### config.mk
export PLATFORM = asap7
export DESIGN_NAME = c_pmon
export DESIGN_NICKNAME = d
export VERILOG_FILES = /design/src/rtl/c_pmon.sv
export SDC_FILE = /design/constraint.sdc
export NUM_CORES = 1
export LEC_CHECK = 0
export BUFFER_PORTS_ARGS = -buffer_cell BUFx2_ASAP7_75t_R
export CAP_MARGIN = 10
export CORE_ASPECT_RATIO = 0.6
export CORE_MARGIN = 1.5
export CORE_UTILIZATION = 66
export CORNER = TC
export DETAILED_ROUTE_END_ITERATION = 16
export GPL_TIMING_DRIVEN = 1
export PLACE_DENSITY = 0.88
export SLEW_MARGIN = 20
export SYNTH_ARGS = -nofsm -noshare
export SYNTH_HDL_FRONTEND = slang
export SYNTH_SLANG_ARGS = --single-unit
### constraint.sdc
# times in ps, capacitances in fF
create_clock -name s_clk -period 636 [get_ports s_clk]
set_clock_uncertainty 20 [all_clocks]
set_input_delay 63.6 -clock s_clk [delete_from_list [all_inputs] [get_ports s_clk]]
set_output_delay 63.6 -clock s_clk [all_outputs]
set_load 5 [all_outputs]
### src/rtl/c_pmon.sv
// Power-good supervisor for a regulator output rail.
// Tracks ramp-up, asserts pgood after a settle window, latches UV/OV/timeout faults.
module c_pmon #(
  parameter int uv_th = 450,
  parameter int ov_th = 550,
  parameter int hyst  = 10,
  parameter int tdly  = 100,
  parameter int tdeg  = 3,
  parameter int tto   = 2000
) (
  input  logic        s_clk,
  input  logic        s_rst,
  input  logic [15:0] vin,
  input  logic        en,
  output logic        pgood,
  output logic        fault,
  output logic [1:0]  fcode,
  output logic [1:0]  state
);

  typedef enum logic [1:0] {
    S_OFF  = 2'd0,
    S_RAMP = 2'd1,
    S_GOOD = 2'd2,
    S_FLT  = 2'd3
  } st_t;

  localparam logic signed [16:0] UV_T  = 17'(uv_th);
  localparam logic signed [16:0] OV_T  = 17'(ov_th);
  localparam logic signed [16:0] UV_LO = 17'(uv_th - hyst);
  localparam logic signed [16:0] OV_HI = 17'(ov_th + hyst);
  localparam logic [15:0] DLY_L = 16'(tdly - 1);
  localparam logic [15:0] DEG_L = 16'(tdeg - 1);
  localparam logic [15:0] TTO_L = 16'(tto - 1);

  st_t st, st_n;
  logic [15:0] win_cnt, win_n;
  logic [15:0] tmo_cnt, tmo_n;
  logic [15:0] deg_cnt, deg_n;
  logic [1:0]  fc_n;

  logic signed [16:0] vx;
  logic in_win, r_ov, g_uv, g_ov, g_bad;

  assign vx     = {vin[15], vin};
  assign in_win = (vx >= UV_T) && (vx <= OV_T);
  assign r_ov   = vx > OV_T;
  assign g_uv   = vx < UV_LO;
  assign g_ov   = vx > OV_HI;
  assign g_bad  = g_uv | g_ov;

  function automatic logic [15:0] sat_inc(input logic [15:0] c);
    return (c == 16'hFFFF) ? c : c + 16'd1;
  endfunction

  always_comb begin
    st_n  = st;
    fc_n  = fcode;
    win_n = win_cnt;
    tmo_n = tmo_cnt;
    deg_n = deg_cnt;
    if (!en) begin
      st_n  = S_OFF;
      fc_n  = 2'd0;
      win_n = '0;
      tmo_n = '0;
      deg_n = '0;
    end else begin
      unique case (st)
        S_OFF: begin
          st_n  = S_RAMP;
          fc_n  = 2'd0;
          win_n = '0;
          tmo_n = '0;
          deg_n = '0;
        end
        S_RAMP: begin
          tmo_n = sat_inc(tmo_cnt);
          win_n = in_win ? sat_inc(win_cnt) : '0;
          deg_n = r_ov ? sat_inc(deg_cnt) : '0;
          if (r_ov && deg_cnt == DEG_L) begin
            st_n = S_FLT;
            fc_n = 2'd2;
          end else if (in_win && win_cnt == DLY_L) begin
            st_n = S_GOOD;
          end else if (tmo_cnt == TTO_L) begin
            st_n = S_FLT;
            fc_n = 2'd3;
          end
          if (st_n != S_RAMP) begin
            win_n = '0;
            tmo_n = '0;
            deg_n = '0;
          end
        end
        S_GOOD: begin
          deg_n = g_bad ? sat_inc(deg_cnt) : '0;
          if (g_bad && deg_cnt == DEG_L) begin
            st_n  = S_FLT;
            fc_n  = g_uv ? 2'd1 : 2'd2;
            deg_n = '0;
          end
        end
        S_FLT: ;
        default: st_n = S_OFF;
      endcase
    end
  end

  always_ff @(posedge s_clk) begin
    if (s_rst) begin
      st      <= S_OFF;
      fcode   <= 2'd0;
      pgood   <= 1'b0;
      fault   <= 1'b0;
      win_cnt <= '0;
      tmo_cnt <= '0;
      deg_cnt <= '0;
    end else begin
      st      <= st_n;
      fcode   <= fc_n;
      pgood   <= (st_n == S_GOOD);
      fault   <= (st_n == S_FLT);
      win_cnt <= win_n;
      tmo_cnt <= tmo_n;
      deg_cnt <= deg_n;
    end
  end

  assign state = st;

endmodule
==> results of run 1 <==
==> through the flow <==
| step | setup WS, ps | hold WS (ps) |
|---|---|---|
| 5_1_grt | 180.8 | 12.09 |
| 2_1_floorplan | 223.2 | 35.92 |
| 6_report | 184.2 | 10.20 |
| 4_1_cts | 190.9 | 11.36 |
| 3_5_place_dp | 184.6 | 40.27 |
| 3_3_place_gp | 192.0 | 40.49 |
==> layout make-up <==
type / count / area (um^2)
fill: 384 / 19.42
clock buffer: 7 / 1.385
clock inverter: 1 / 0.07290
inverter: 57 / 2.493
multi-input combinational: 277 / 29.47
tap: 48 / 1.400
sequential: 54 / 15.75
timing repair buffer: 24 / 1.750
==> per-layer routing <==
metal	GRT usage, %	share of wire, %	vias up
M3	15.06	45	289
M7	0	0	-
M5	1.197	0.85	2
M6	0	0.11	0
M1	-	-	1514
M2	21.43	41	2068
M4	3.718	13	15
==> power breakdown <==
part	switching (mW)	leakage (nW)	internal [mW]
logic	0.00756	32.7	0.00477
clock network	0.0351	2.11	0.0462
registers	0.000608	11.8	0.100
==> sequential cells by signal, indices dropped and copies added (netlist names) <==
signal   count
deg_cnt     16
tmo_cnt     16
win_cnt     16
fcode        2
state        2
fault        1
pgood        1
==> cells in the final DEF, fill, tap and decap left out, drive strengths merged, types with 3 or more instances in the layout <==
master  Yosys  final
AO221       8      8
AND5        6      6
AND2       16     16
OA21        7      7
XOR2        3      3
OA211      10     10
OAI22       3      3
OR5         8      8
NAND2      13     13
OR4        20     20
DFFHQN     54     54
AOI21       9      9
BUF        17     31
OR3        28     28
AO21       24     24
OAI21      16     16
AND3       24     24
INV        57     58
OR2        10     10
NOR2       22     22
AO32        9      9
AND4       19     19
AO22        3      3
AOI211      6      6
==> path summary, 6_finish.rpt <==
| kind | end | cells after the start |
|---|---|---|
| setup / recovery | deg_cnt[1] | 7 |
| hold reg to reg | fcode[1] | 1 |
| setup reg to reg | deg_cnt[1] | 7 |
| hold / removal | fault | 3 |
==> worst max-delay path, delay by kind of cell (launching register included) <==
family	cells	cell delay (ps)
AND/OR/NAND/NOR	4	159
flip-flops	1	76
AO/OA/AOI/OAI	3	184
==> cell families after synthesis <==
kind of cell | after synthesis | synth area share, %
AOI/OAI and AO/OA | 103 | 25.73
xor gates and xnor gates | 4 | 1.309
buffers and inverters | 74 | 7.763
DFF | 54 | 32.12
and+or+nand+nor | 170 | 33.08
==> run_results.csv, run 1 <==
group,metric,value,unit
run_status,status,"complete, no violations",
clocking,cts-hold-fix-buffers,0,
clocking,cts_buffers,5,
finish,design_area,52.31,um^2
floorplan,fp.dieH,9.675,um
logic_synthesis,yosys_warnings,1,
finish,final_cells,468,
worst_setup_path,cp-end-kind,"flop",
drt,post_drt_wl_per_cell,2.021,um
timing,rsz0062_at_grt,"no",
logic_synthesis,async_flop_share,0,%
logic_synthesis,synth_nets,424,
finish,drive_gt1_share,21.67,%
worst_setup_path,r2r-start,"deg_cnt[14]",
timing,post-route-period-util,71.04,%
drt,drt_iter0_drc,115,
worst_setup_path,critPathMaxStageDelay,104,ps
worst_setup_path,worstSetupPathType,"reg2reg",
logic_synthesis,syn_area,49.02,um^2
floorplan,die_w,14.13,um
logic_synthesis,yosysTopAreaCell,"DFFHQNx1",
finish,n_antenna_cell,0,
timing,tightest_slew,222.5,ps
logic_synthesis,synth_common_cells,"INVx1, DFFHQNx1, OR3x1, AND3x1, AO21x1",
logic_synthesis,yosysTopAreaCellShare,32.12,%
floorplan,initial_core_util,68.33,%
finish,nNetsFinal,438,
worst_setup_path,path_max_fanout,24,
timing,setup_viol,0,
worst_setup_path,cp.required,675,ps
power,total_power,0.1943,mW
drt,firstDrtPassIters,4,
timing,hold_viol,0,
worst_setup_path,ff2ff_setup_slack,184,ps
logic_synthesis,avgSynthCellArea,0.1210,um^2
floorplan,coreArea,71.73,um^2
clocking,clock-sinks,54,
logic_synthesis,ys_ff_latch,54,
worst_setup_path,worstSetupStartpoint,"deg_cnt[14]",
timing,report.final.slew_viol_count,0,
power,p_leak,46.60,nW
worst_setup_path,cp_slowest_cell,"AOI22x1",
clocking,postCtsSetupBuffers,0,
logic_synthesis,synth_cell_types,37,
timing,fin_tns_setup,0,ps
hold_path,hp-start,"s_rst",
drt,wl_m3,422,um
worst_setup_path,worst_setup_path_start_kind,"flop",
drt,wl_m2,392,um
floorplan,rows,24,
clocking,ctsResizeCount,0,
timing,slew_headroom,30.46,%
grt,grt_max_degree,25,
power,pwr_density_cell,3713,nW/um^2
grt,grt_util_all_layers,8.525,%
worst_setup_path,cp.arrival,491,ps
finish,finalCoreUtilization,72.93,%
placement,port_buffers,24,
clocking,clock_latency,62,ps
logic_synthesis,yosysSeqAreaShare,32.12,%
hold_path,hp-class,"in2reg",
grt,grt_overflow,0,
clocking,htreeDepth,2,
logic_synthesis,netlist_instances,405,
placement,finalWeightedCongestion,0.5414,
grt,grt_first_pass_wirelength,1.528,mm
timing,period_needed,451.8,ps
finish,area_growth,6.722,%
logic_synthesis,yosys-top-cells-area,"DFFHQNx1, INVx1, OR3x1",
job,cap_violations,0,
logic_synthesis,synth.most_common_cell,"INVx1",
drt,via_count,3888,
placement,place_hpwl,699.9,um
timing,fmax,2213,MHz
drt,routed_wl,946,um
floorplan,io_pins,25,
placement,dp.cells,460,
power,ir_worst_vdd,2.164,mV
grt,grt_pass1_vias,3353,
clocking,cts-root-buf,"BUFx4",
logic_synthesis,synth_flop_cell,"DFFHQNx1",
placement,place_area,50.86,um^2
clocking,cts_tree,"built",
drt,remaining_drc_errors,0,
floorplan,die_area,136.7,um^2
worst_setup_path,cp_cell_sequence,"AND4x1, AND5x1, AND3x1, NOR3x1, AOI22x1, OA31x2, AOI21x1",
drt,avgViaCountPerCell,8.308,
clocking,clkTransAtPathRegs,33,ps
drt,m4_length,122,um
drt,ant_nets,0,
clocking,clock_path_buffers,2,
Power figures use the tool's default switching activity.
==> inputs of run 2 (changes only) <==
Settings changed: CORE_UTILIZATION 66 to 61, PLACE_DENSITY 0.88 to 0.82.
Clock period 636 ps to 470 ps, I/O delays scaled along.
==> run 2 against run 1 <==
Against the previous run:
- first-iteration DRC count fell by 15%
- core utilization fell by 5.7 points
- routed wire length fell by 0.85%
- design area rose by 0.17%
- hold slack got worse by 7.0 ps
- critical endpoint is now tmo_cnt[5]
- largest cell class unchanged
- largest power group unchanged
==> run_results.csv, run 2 (same netlist as run 1, synthesis figures left out) <==
group,metric,value,unit
drt,avgViaCountPerCell,8.232,
clocking,clock_latency,62,ps
power,p_leak,46.76,nW
drt,via_count,3902,
run_status,status,"complete, no violations",
drt,firstDrtPassIters,3,
drt,wl_m3,401,um
floorplan,die_area,144.9,um^2
clocking,cts_tree,"built",
drt,wl_m2,417,um
clocking,clock_path_buffers,2,
finish,final_cells,474,
timing,slew_headroom,67.75,%
finish,area_growth,6.901,%
floorplan,rows,25,
placement,finalWeightedCongestion,0.5484,
job,cap_violations,0,
power,ir_worst_vdd,2.198,mV
worst_setup_path,ff2ff_setup_slack,37,ps
finish,n_antenna_cell,0,
timing,rsz0062_at_grt,"no",
placement,place_area,51.23,um^2
drt,m4_length,111,um
grt,grt_first_pass_wirelength,1.540,mm
finish,final_common_cell,"INVx1",
grt,grt_max_degree,21,
timing,fin_tns_setup,0,ps
finish,final_cell_mix,"INVx1, DFFHQNx1, OR3x1",
timing,report.final.slew_viol_count,0,
power,pwr_density_cell,4614,nW/um^2
drt,ant_nets,0,
timing,post-route-period-util,92.19,%
timing,period_needed,433.3,ps
clocking,cts_buffers,5,
finish,top_regs,"deg_cnt: 16 flops, tmo_cnt: 16 flops, win_cnt: 16 flops",
clocking,clock-sinks,54,
placement,place_hpwl,693.3,um
clocking,cts-root-buf,"BUFx4",
drt,post_drt_wl_per_cell,1.979,um
grt,grt_util_all_layers,7.925,%
clocking,clkTransAtPathRegs,33,ps
hold_path,hp-class,"in2reg",
clocking,htreeDepth,2,
grt,grt_pass1_vias,3396,
placement,dp.cells,465,
finish,drive_gt1_share,22.41,%
timing,tightest_slew,103.2,ps
floorplan,fp.dieH,9.943,um
worst_setup_path,worstSetupPathType,"reg2reg",
finish,nNetsFinal,442,
drt,drt_iter0_drc,98,
floorplan,initial_core_util,62.84,%
drt,routed_wl,938,um
clocking,postCtsSetupBuffers,0,
placement,port_buffers,24,
finish,design_area,52.40,um^2
timing,setup_viol,0,
floorplan,io_pins,25,
floorplan,die_w,14.57,um
drt,topRoutingLayerUsed,"M5",
worst_setup_path,path_max_fanout,13,
worst_setup_path,cp.arrival,463,ps
worst_setup_path,cp-end-kind,"flop",
drt,remaining_drc_errors,0,
floorplan,coreArea,78.00,um^2
worst_setup_path,worst_setup_path_start_kind,"flop",
worst_setup_path,cp.required,500,ps
timing,fmax,2308,MHz
grt,grt_overflow,0,
timing,hold_viol,0,
==> run 2: changes by cell type in the layout (fill, tap and decap cells not counted), sizes merged <==
cell,delta
BUF,+4
==> run 2: routing by layer <==
| layer | vias to the layer above | track usage, % |
|---|---|---|
| M1 | 1522 | - |
| M2 | 2107 | 20.96 |
| M3 | 263 | 13.47 |
| M4 | 10 | 2.985 |
| M5 | 0 | 1.240 |
| M6 | 0 | 0 |
| M7 | - | 0 |
==> run 2: cell type report <==
type                       count  area, um^2
multi-input combinational    277       29.47
sequential                    54       15.75
inverter                      57       2.493
timing repair buffer          28       2.143
clock buffer                   7       1.021
clock inverter                 1     0.07290
fill                         418       25.60
tap                           50       1.458
==> run 2: power breakdown <==
group / internal (mW) / leakage (nW) / switching, mW
logic: 0.00668 / 33.5 / 0.0102
clock network: 0.0435 / 1.46 / 0.0452
registers: 0.135 / 11.8 / 0.000784
total: 0.186 / 46.8 / 0.0562
==> run 2: critical path, stage by stage, from the launching register on <==
cell and delay [ps]:
DFFHQNx1 67, OR4x2 64, OR4x1 46, OR5x1 52, OR3x1 35, OR4x1 41
AOI21x1 47, AO221x2 48
==> run 2: worst paths after layout <==
path / start / endpoint / cells after the start
setup / recovery: tmo_cnt[3] / tmo_cnt[5] / 7
hold / removal: en / pgood / 3
setup reg to reg: tmo_cnt[3] / tmo_cnt[5] / 7
hold reg to reg: deg_cnt[1] / deg_cnt[1] / 1
==> run 2: metrics by stage <==
step                utilization, %  hold slack (ps)  total power, mW  setup slack (ps)
floorplan                        -            35.92           0.1537             57.22
finish                       67.18            3.175           0.2418             36.72
CTS                          67.18            5.190           0.2414             41.82
global route                 67.18            3.752           0.2466             30.44
detailed placement           65.68            39.95           0.1589             41.42
global placement             65.68            38.51           0.1587             48.64
==> run 2: timing repair <==
item,4_1_cts,5_1_grt
hold buffers,1,0
resized for setup,0,0
hold endpoints to repair,1,0
==> inputs of run 3 (changes only) <==
Settings changed: CELL_PAD_IN_SITES_DETAIL_PLACEMENT set to 1, CELL_PAD_IN_SITES_GLOBAL_PLACEMENT set to 2, CORE_UTILIZATION 61 to 40, PLACE_DENSITY 0.82 to not set, PLACE_DENSITY_LB_ADDON set to 0.1.
==> run 3 against run 2 <==
Against the previous run:
- combinational power rose by 5%
- total power is 0.60% higher
- count of clock-buffer cells in the layout stayed put
- critical path depth is the same
- first-iteration DRC count shrank 9.2%
- cell count is 3.2% higher
- die area is 38% higher
- clock power grew 1%
- sequential power is essentially flat
- highest routed layer unchanged
==> run_results.csv, run 3 (same netlist as run 1, synthesis figures left out) <==
group,metric,value,unit
run_status,status,"complete, no violations",
drt,wl_m2,541,um
worst_setup_path,cpLargestDelayFamily,"simple AND/OR/NAND/NOR gates",
timing,fin_tns_setup,0,ps
worst_setup_path,r2r-start,"tmo_cnt[3]",
drt,avgViaCountPerCell,7.706,
grt,grt_most_used_layer,"M2",
timing,period_needed,432.9,ps
worst_setup_path,cp.required,498,ps
worst_setup_path,r2r-end,"tmo_cnt[12]",
clocking,htreeDepth,2,
worst_setup_path,cp_cell_sequence,"OR4x2, OR4x1, OR5x1, OR3x1, OR4x1, AOI21x1, AO221x2",
finish,nFillCells,796,
hold_path,hp-class,"in2reg",
drt,remaining_drc_errors,0,
worst_setup_path,critPathMaxStageDelay,68,ps
grt,use_m4,2.091,%
clocking,cts-hold-fix-buffers,1,
floorplan,rows,31,
finish,n_antenna_cell,0,
drt,ant_nets,0,
clocking,ctsResizeCount,0,
clocking,clock-sinks,54,
grt,use_m2,17.80,%
worst_setup_path,ff2ff_setup_slack,37,ps
clocking,clkTransAtPathRegs,31,ps
worst_setup_path,cp.arrival,461,ps
worst_setup_path,worst_setup_path_start_kind,"flop",
placement,port_buffers,24,
clocking,cts_tree,"built",
grt,grt_max_degree,25,
finish,drive_gt1_share,22.95,%
clocking,postCtsSetupBuffers,0,
drt,firstDrtPassIters,3,
floorplan,die_w,17.29,um
finish,final_cell_mix,"INVx1, DFFHQNx1, OR3x1",
job,cap_violations,0,
timing,worst_slack,37.13,ps
timing,tightest_slew,112.3,ps
finish,area_growth,8.031,%
placement,finalWeightedCongestion,0.5455,
worst_setup_path,cp_common_cell,"OR4x1",
placement,post-place-ws,41.27,ps
power,p_leak,47.06,nW
finish,seq_area,15.75,um^2
drt,drt_iter0_drc,89,
power,internal_power,0.1858,mW
drt,via_count,3768,
drt,m4_length,69,um
grt,grt_overflow,0,
power,pwr-share-clk,36.9,%
placement,place_hpwl,795.3,um
power,combPwrFrac,7.3,%
timing,hold_viol,0,
power,ir_worst_vdd,1.196,mV
clocking,clock_path_buffers,2,
floorplan,io_pins,25,
finish,multi_input_area,29.47,um^2
drt,wl_m3,449,um
clocking,cts-root-buf,"BUFx4",
finish,design_area,52.95,um^2
grt,grt_first_pass_wirelength,1.757,mm
timing,post-route-period-util,92.10,%
placement,place_area,51.79,um^2
drt,routed_wl,1.068,mm
grt,grt_util_all_layers,6.518,%
timing,finalHoldWorstSlack,9.277,ps
worst_setup_path,worstSetupStartpoint,"tmo_cnt[3]",
power,pwr-share-seq,55.8,%
grt,gr-usage-m3,11.14,%
worst_setup_path,worstSetupPathType,"reg2reg",
worst_setup_path,cp-end-kind,"flop",
finish,top_regs,"deg_cnt: 16 flops, tmo_cnt: 16 flops, win_cnt: 16 flops",
worst_setup_path,crit_buf_inv,0,
worst_setup_path,cp_num_cells,7,
floorplan,die_area,200.1,um^2
worst_setup_path,path_max_fanout,13,
power,pwr_density_cell,4593,nW/um^2
worst_setup_path,cp_slowest_cell,"DFFHQNx1",
clocking,cts_buffers,5,
timing,rsz0062_at_grt,"no",
finish,final_common_cell,"INVx1",
timing,report.final.slew_viol_count,0,
timing,slew_headroom,64.91,%
floorplan,initial_core_util,41.08,%
clocking,clock_latency,62,ps
finish,nNetsFinal,445,
power,switching_share,23.60,%
worst_setup_path,crit_end,"tmo_cnt[12]",
power,power_switching,0.05740,mW
timing,fmax,2310,MHz
worst_setup_path,reg2reg_depth,7,
grt,grt_pass1_vias,3514,
timing,setup_viol,0,
drt,post_drt_wl_per_cell,2.184,um
floorplan,coreArea,119.3,um^2
floorplan,fp.dieH,11.58,um
==> run 3: worst min-delay path by stage <==
stage	cells past startpoint	to	startpoint	slack [ps]
after global routing	3	pgood	en	8
after floorplan	1	fcode[1]	fcode[1]	36
after CTS	3	pgood	en	7
after global placement	1	deg_cnt[1]	deg_cnt[1]	41
final	3	pgood	en	9
after detailed placement	1	deg_cnt[1]	deg_cnt[1]	40
==> run 3: worst register-to-register path, stage delays in order, from the launching register on <==
cell,delay [ps]
DFFHQNx1,68
OR4x2,63
OR4x1,46
OR5x1,52
OR3x1,35
OR4x1,41
AOI21x1,47
AO221x2,49
==> run 3: power groups by stage <==
| stage | combinational (mW) | sequential (mW) | clock [mW] |
|---|---|---|---|
| floorplan | 0.0119 | 0.142 | 0 |
| global placement | 0.0176 | 0.142 | 0 |
| CTS | 0.0179 | 0.136 | 0.0909 |
| detailed placement | 0.0177 | 0.142 | 0 |
| global route | 0.0188 | 0.136 | 0.0946 |
| finish | 0.0178 | 0.136 | 0.0897 |
==> run 3: cell type report <==
class | instances | share of cell area, %
sequential | 54 | 29.74
tap | 62 | 3.414
timing repair buffer | 31 | 4.433
inverter | 57 | 4.708
clock buffer | 7 | 1.927
multi-input combinational | 277 | 55.64
clock inverter | 1 | 0.1377
==> run 3: metrics by stage <==
stage / cells / utilization, % / power, mW
6_report: 489 / 44.38 / 0.2432
5_1_grt: 489 / 44.38 / 0.2490
4_1_cts: 489 / 44.38 / 0.2445
3_5_place_dp: 480 / 43.40 / 0.1595
3_3_place_gp: 480 / 43.40 / 0.1595
2_1_floorplan: 405 / - / 0.1537
==> run 3: layer usage <==
layer / part of all wire [%] / vias up
M7: 0 / -
M6: 0 / 0
M5: 0.66 / 0
M4: 6.5 / 8
M3: 42 / 135
M2: 51 / 2097
M1: - / 1528
